--- src/rtl/pin_entry_collector.sv ---
// Collects a 4-digit BCD PIN from a keypad and hands it to the gate controller with a one-cycle ack.
// Optional inter-key idle timeout is compiled in when PIN_ENTRY_TIMEOUT_EN is defined.
module pin_entry_collector #(
  parameter logic [15:0] TIMEOUT_CYCLES = 16'd1000
) (
  input  logic        clk,
  input  logic        rst,
  input  logic        enable,
  input  logic        key_valid,
  input  logic [3:0]  key_digit,
  input  logic        key_clear,
  input  logic        key_enter,
  output logic [15:0] code,
  output logic        code_ack,
  output logic [2:0]  digit_count,
  output logic        entry_error,
  output logic        timeout
);

  typedef enum logic [1:0] {IDLE, COLLECT, FULL, SEND} state_t;

  state_t      state, state_nxt;
  logic [15:0] buffer, buffer_nxt, code_nxt;
  logic [2:0]  count_nxt;
  logic        ack_nxt, err_nxt;
  logic        digit_ok;
  logic        idle_expire;

  assign digit_ok = (key_digit <= 4'd9);

`ifdef PIN_ENTRY_TIMEOUT_EN
  logic [15:0] idle_cnt;
  logic        any_key, idle_run;

  // The counter only ticks while a partial PIN is waiting and no key arrives.
  assign any_key     = key_valid | key_clear | key_enter;
  assign idle_run    = enable && !any_key && (digit_count != 3'd0) &&
                       ((state == COLLECT) || (state == FULL));
  assign idle_expire = idle_run && (idle_cnt == TIMEOUT_CYCLES - 16'd1);

  always_ff @(posedge clk) begin
    if (rst) begin
      idle_cnt <= 16'd0;
      timeout  <= 1'b0;
    end else begin
      timeout <= idle_expire;
      if (idle_run && !idle_expire)
        idle_cnt <= idle_cnt + 16'd1;
      else
        idle_cnt <= 16'd0;
    end
  end
`else
  logic unused_timeout_cfg;

  assign unused_timeout_cfg = ^TIMEOUT_CYCLES;
  assign idle_expire        = 1'b0;
  assign timeout            = 1'b0;
`endif

  always_ff @(posedge clk) begin
    if (rst) begin
      state       <= IDLE;
      buffer      <= 16'h0000;
      code        <= 16'h0000;
      code_ack    <= 1'b0;
      digit_count <= 3'd0;
      entry_error <= 1'b0;
    end else begin
      state       <= state_nxt;
      buffer      <= buffer_nxt;
      code        <= code_nxt;
      code_ack    <= ack_nxt;
      digit_count <= count_nxt;
      entry_error <= err_nxt;
    end
  end

  always_comb begin
    state_nxt  = state;
    buffer_nxt = buffer;
    count_nxt  = digit_count;
    code_nxt   = code;
    ack_nxt    = 1'b0;
    err_nxt    = 1'b0;

    if (!enable) begin
      state_nxt  = IDLE;
      buffer_nxt = 16'h0000;
      count_nxt  = 3'd0;
    end else begin
      case (state)
        IDLE: begin
          state_nxt  = COLLECT;
          buffer_nxt = 16'h0000;
          count_nxt  = 3'd0;
        end
        COLLECT: begin
          if (key_clear) begin
            buffer_nxt = 16'h0000;
            count_nxt  = 3'd0;
          end else if (key_enter) begin
            err_nxt    = 1'b1;
            buffer_nxt = 16'h0000;
            count_nxt  = 3'd0;
          end else if (key_valid) begin
            if (!digit_ok) begin
              err_nxt = 1'b1;
            end else begin
              buffer_nxt = {buffer[11:0], key_digit};
              count_nxt  = digit_count + 3'd1;
              if (digit_count == 3'd3)
                state_nxt = FULL;
            end
          end else if (idle_expire) begin
            buffer_nxt = 16'h0000;
            count_nxt  = 3'd0;
          end
        end
        FULL: begin
          if (key_clear) begin
            state_nxt  = COLLECT;
            buffer_nxt = 16'h0000;
            count_nxt  = 3'd0;
          end else if (key_enter) begin
            state_nxt = SEND;
          end else if (key_valid) begin
            err_nxt = 1'b1;
          end else if (idle_expire) begin
            state_nxt  = COLLECT;
            buffer_nxt = 16'h0000;
            count_nxt  = 3'd0;
          end
        end
        SEND: begin
          // Publish the PIN for one cycle, then allow a fresh attempt.
          code_nxt   = buffer;
          ack_nxt    = 1'b1;
          buffer_nxt = 16'h0000;
          count_nxt  = 3'd0;
          state_nxt  = COLLECT;
        end
        default: begin
          state_nxt  = IDLE;
          buffer_nxt = 16'h0000;
          count_nxt  = 3'd0;
        end
      endcase
    end
  end

endmodule

--- config.mk ---
export PLATFORM = ihp-sg13g2
export DESIGN_NAME = pin_entry_collector
export DESIGN_NICKNAME = d
export VERILOG_FILES = /design/src/rtl/pin_entry_collector.sv
export SDC_FILE = /design/constraint.sdc
export NUM_CORES = 1
export LEC_CHECK = 0
export ABC_AREA = 1
export BUFFER_PORTS_ARGS = -buffer_cell sg13g2_buf_2
export CAP_MARGIN = 20
export CELL_PAD_IN_SITES_DETAIL_PLACEMENT = 2
export CELL_PAD_IN_SITES_GLOBAL_PLACEMENT = 2
export CORE_ASPECT_RATIO = 1.1
export CORE_MARGIN = 24
export CORE_UTILIZATION = 38
export CTS_BUF_LIST = sg13g2_buf_8 sg13g2_buf_16
export CTS_CLUSTER_DIAMETER = 200
export DETAILED_ROUTE_END_ITERATION = 8
export MAX_ROUTING_LAYER = Metal4
export PLACE_DENSITY = 0.8
export SETUP_SLACK_MARGIN = 0.2
export SLEW_MARGIN = 20
export SYNTH_ARGS = -nofsm -noshare
export SYNTH_HDL_FRONTEND = slang
export SYNTH_SLANG_ARGS = --single-unit
export TNS_END_PERCENT = 5
--- constraint.sdc ---
create_clock -name clk -period 1.15 [get_ports clk]
set_input_delay 0.115 -clock clk [delete_from_list [all_inputs] [get_ports clk]]
set_output_delay 0.115 -clock clk [all_outputs]
set_load 0.05 [all_outputs]
* Word-level counts from Yosys, hierarchy flattened
Index checks and enable logic that the tools add are counted.
** Cells by class
- Add/subtract/negate cells :: 1
- Magnitude comparators :: 1
- Equality and inequality tests :: 13
- Mux-type cells :: 29
- Bitwise operators :: 1
- Reductions and logical operators :: 6
** Operators with widths (count)
- $mux 16 :: 5
- $pmux 16 s3 :: 1
- $mux 3 :: 5
- $mux 2 :: 7
- $ne 2x2->1 const B :: 6
- $pmux 3 s3 :: 1
- $mux 1 :: 8
- $ne 4x4->1 const B :: 2
- $pmux 2 s3 :: 1
- $reduce_and 6->1 :: 1
- $eq 2x2->1 const B :: 2
- $le 4x4->1 const B :: 1
- $reduce_or 2->1 :: 2
- $add 3x1->3 const B :: 1
- $eq 3x2->1 const B :: 1
- $ne 3x3->1 const B :: 1
- $reduce_and 3->1 :: 1
- $eq 2x1->1 const B :: 1
- $logic_not 2->1 :: 1
- $pmux 1 s2 :: 1
- $reduce_and 2->1 :: 1
- $not 1->1 :: 1
** Word-level totals
- Register bits :: 39
- Input bits :: 10
- Output and inout port bits :: 22
- Word-level logic and storage cells :: 57

* Logic depth before layout (Yosys ltp)
- Word-level depth :: 7
- Gate-level depth with buffers :: 9
- Gate-level depth less buffers :: 8

* Worst setup path after synthesis
OpenSTA, ideal clock, no wires.
- Path kind :: register to register
- From :: reg state[1]
- To :: reg code[11]
- Setup time :: 0.123 ns
- Arrival :: 0.742 ns
- Data required time :: 1.027 ns
- Slack :: 0.285 ns
- Stages on the path, launching flop included :: 6
- Path buffers :: 1
- Period minus slack after synthesis :: 0.865 ns
- Cell sequence :: dfrbpq_1 -> inv_8 -> nor3_2 -> buf_8 -> o21ai_1 -> a21oi_2
** Between the ends
- Word-level cells in the longest chain between the ends :: 2
** RTL lines
- from (decl) :: RTL line 22 : state_t state, state_nxt;
- from (signal assigned) :: RTL line 70 : state <= state_nxt;
- $eq 2x2->1 :: RTL line 92 : case (state)
- $reduce_and 2->1 (no source line)
- to (signal assigned) :: RTL line 72 : code <= code_nxt;
- to (decl) :: RTL line 13 : output logic [15:0] code,
Every way passes these cells.
A chain may end at the register's enable or synchronous reset.

* Final worst setup path
- From :: reg state[1]
- To :: reg buffer[4]
** Between the ends
- Word-level cells in the longest chain between the ends :: 3
- Elaborated cells between the ends (all ways) :: 10
- Those cells by class :: 6 x eq/ne; 1 x mux; 3 x reduce/logical
** RTL lines
- $eq 2x1->1, or another cell as far along :: RTL line 92
- $ne 4x4->1 (no source line), or another cell as far along
- $reduce_and 3->1 (no source line) / $pmux 16 s3 (equally long branches)
- to (signal assigned) :: RTL line 71 : buffer <= buffer_nxt;
- to (decl) :: RTL line 23 : logic [15:0] buffer, buffer_nxt, code_nxt;
Several ways; a longest one is shown, not always the timed one.

==> run summary <==
Status = finished clean
Clock Latency Late Sink = 0.17 ns
Clock Tree Root = buf_8
Core area = 9060 µm²
Htree depth = 3
Pleak = 302 nW
Top Ports = 32
Slowest-stage cell, CP = dfrbpq_2
Site Rows = 26
Routed length per instance = 23.2 µm
Setup_tns = 0 ns
Int Power = 0.00245 W
Setup CP Type = reg2reg
Switch share = 0.150
Total CTS buffers = 9
Largest net degree at the start of global routing = 9
Hold WS = 0.132 ns
Unrepaired setup endpoints after global routing = true
Slew HR = 0.906
Starting DRT DRC Count = 93
Count of input and output buffers = 30
Area Growth Syn to Fin = 23.5%
First drt pass iteration count = 4
Worst Max-Slew Pin Slew = 0.236 ns
R2R cell count = 7
Via Count = 1497
Cell count after synthesis = 205
Critical Path Max Stage Delay = 0.20 ns
Clk slew on worst S/H paths = 0.03 ns
Post-synthesis cell area = 3580 µm²
Worst Path Max Fanout = 6
Seq pwr share = 0.641
Final worst path period share = 0.827
Die W = 141 µm
Clock buffer depth = 2
Routability Congestion = 0.609
Commonest non-fill, non-tap cell in the layout = tiehi
HP Class = in2reg
Clk network pwr share = 0.326
Post-Route WL = 6800 µm
Skew final = 0.00225 ns
Seq/Total Area, Yosys = 0.533
Hpwl dp = 5220 µm
Final nets = 304
Max-Cap Viols = 0
Pwr dens = 650 nW/µm²
Slew Limit Fails = 0
Hold path cells = 3
#FFs+latches synth = 39
TAP cells = 0
Arrival time worst endpoint = 0.99 ns
Critical Path RT = 1.19 ns
Mean Syn Cell Area = 17.5 µm²
Drt drc = 0
Setup violations, final = 0
Final hold violations = 0
Share of cells above drive strength 1 = 0.379
Fillcell total = 606
Max Freq = 1050 MHz
TritonCTS clock tree = built
Remaining global-route overflow = 0
Die height = 150 µm
Crit path time final = 0.951 ns
Combinational power share = 0.034
Crit-path cells = inv_8 -> nand2_2 -> nor2_2 -> buf_8 -> buf_2 -> nand3_1 -> a21oi_2
Antenna violations before repair = 0
Post-DRT Antenna Nets = 0
NetSw = 0.000431 W
CTS Sinks = 39
Commonest non-fill, non-tap cells in the layout = tiehi, dfrbpq_1, buf_2
Yosys cell types = 24
Die ar. = 21100 µm²
First-pass GRT wire length = 10800 µm
Core Util, Final = 0.488
Worst Setup End Kind = flop
Via density = 5.11
Syn. warnings = 1
Number of global-route vias before repair = 1712
Initial Util = 0.395
Max-fanout violation count = 0
Gr usage total = 0.0662
# diodes = 0
Hold-fix buffers, CTS = 0
Peak VDD IR = 5.32 mV
Setup crit start kind = flop
-- layout make-up --
class,instances,area (µm²),area share
clock inverters,1,5.44,0.00123
tie cells,40,290,0.0656
flip-flops and latches,39,1910,0.433
multi-input cells,122,1290,0.291
repair buffers,52,526,0.119
inverters,30,189,0.0427
clock buffers,9,212,0.0480
-- synth_stat cells --
master / count / area share
dfrbpq_1: 39 / 0.53
a21oi_2: 24 / 0.097
inv_1: 24 / 0.036
nand3_1: 20 / 0.051
nand2_1: 18 / 0.036
o21ai_1: 16 / 0.041
nand2_2: 15 / 0.046
a21oi_1: 11 / 0.028
buf_8: 7 / 0.046
nor2_1: 7 / 0.014
inv_2: 4 / 0.0081
nor2b_1: 3 / 0.0076
nor3_2: 3 / 0.014
buf_2: 2 / 0.0051
buf_4: 2 / 0.0081
nor3_1: 2 / 0.0051
buf_1: 1 / 0.0020
inv_4: 1 / 0.0030
inv_8: 1 / 0.0051
nand4_1: 1 / 0.0030
nor2_2: 1 / 0.0030
nor2b_2: 1 / 0.0035
tiehi: 1 / 0.0020
tielo: 1 / 0.0020
-- logic make-up after synthesis --
kind of cell	Yosys count	synth area share
and+or+nand+nor	71	0.183
buffers and inverters	42	0.114
other	2	0.00405
AOI/OAI and AO/OA	51	0.166
DFF	39	0.533
-- flip-flops by register name, indices dropped and copies added (netlist names) --
register and flops:
state 2, buffer 16, code_ack 1, code 16, digit_count 3, entry_error 1
-- layer usage --
metal / global-route usage / wire length [µm] / vias to the layer above
Metal1: - / - / 835
Metal2: 0.125 / 3850 / 657
Metal4: 0 / 57 / 0
Metal5: - / 0 / -
Metal3: 0.0714 / 2890 / 5
-- worst max-delay path: cells and delay by family (launching register included) --
family          cells  cell delay (ns)
compound gates      1             0.10
buf+inv             3             0.23
flops               1             0.20
simple gates        3             0.29
-- metrics by stage --
stage               total power [W]  std cells  setup WS (ns)  cell area (µm²)
detailed placement          0.00195        281          0.109             4090
floorplan                   0.00193        243          0.285             3860
global route                0.00297        293          0.149             4420
CTS                         0.00289        293          0.180             4330
finish                      0.00288        293          0.199             4420
global placement            0.00194        281          0.114             4090
-- timing repair --
item | CTS | global route
setup buffers | 2 | 0
setup endpoints to repair | 16 | 30
gates resized for setup | 3 | 17
pin swaps | 0 | 5
-- worst paths after layout --
| path | start | end | slack, ns |
|---|---|---|---|
| setup reg to reg | state[1]$_SDFFE_PP0P_ | buffer[4]$_SDFFE_PP0P_ | 0.20 |
| hold reg to reg | buffer[14]$_SDFFE_PP0P_ | code[14]$_SDFFE_PP0P_ | 0.29 |
| setup / recovery | state[1]$_SDFFE_PP0P_ | buffer[4]$_SDFFE_PP0P_ | 0.20 |
| hold / removal | key_digit[0] | buffer[0]$_SDFFE_PP0P_ | 0.13 |
-- power groups by stage --
stage	sequential (W)	clock (W)	combinational, W
final	0.00184	0.000936	0.0000974
after floorplan	0.00186	0	0.0000668
after global routing	0.00184	0.00102	0.000110
after detailed placement	0.00186	0	0.0000891
after global placement	0.00186	0	0.0000876
after CTS	0.00184	0.000957	0.0000909
(Power assumes the default switching activity.)
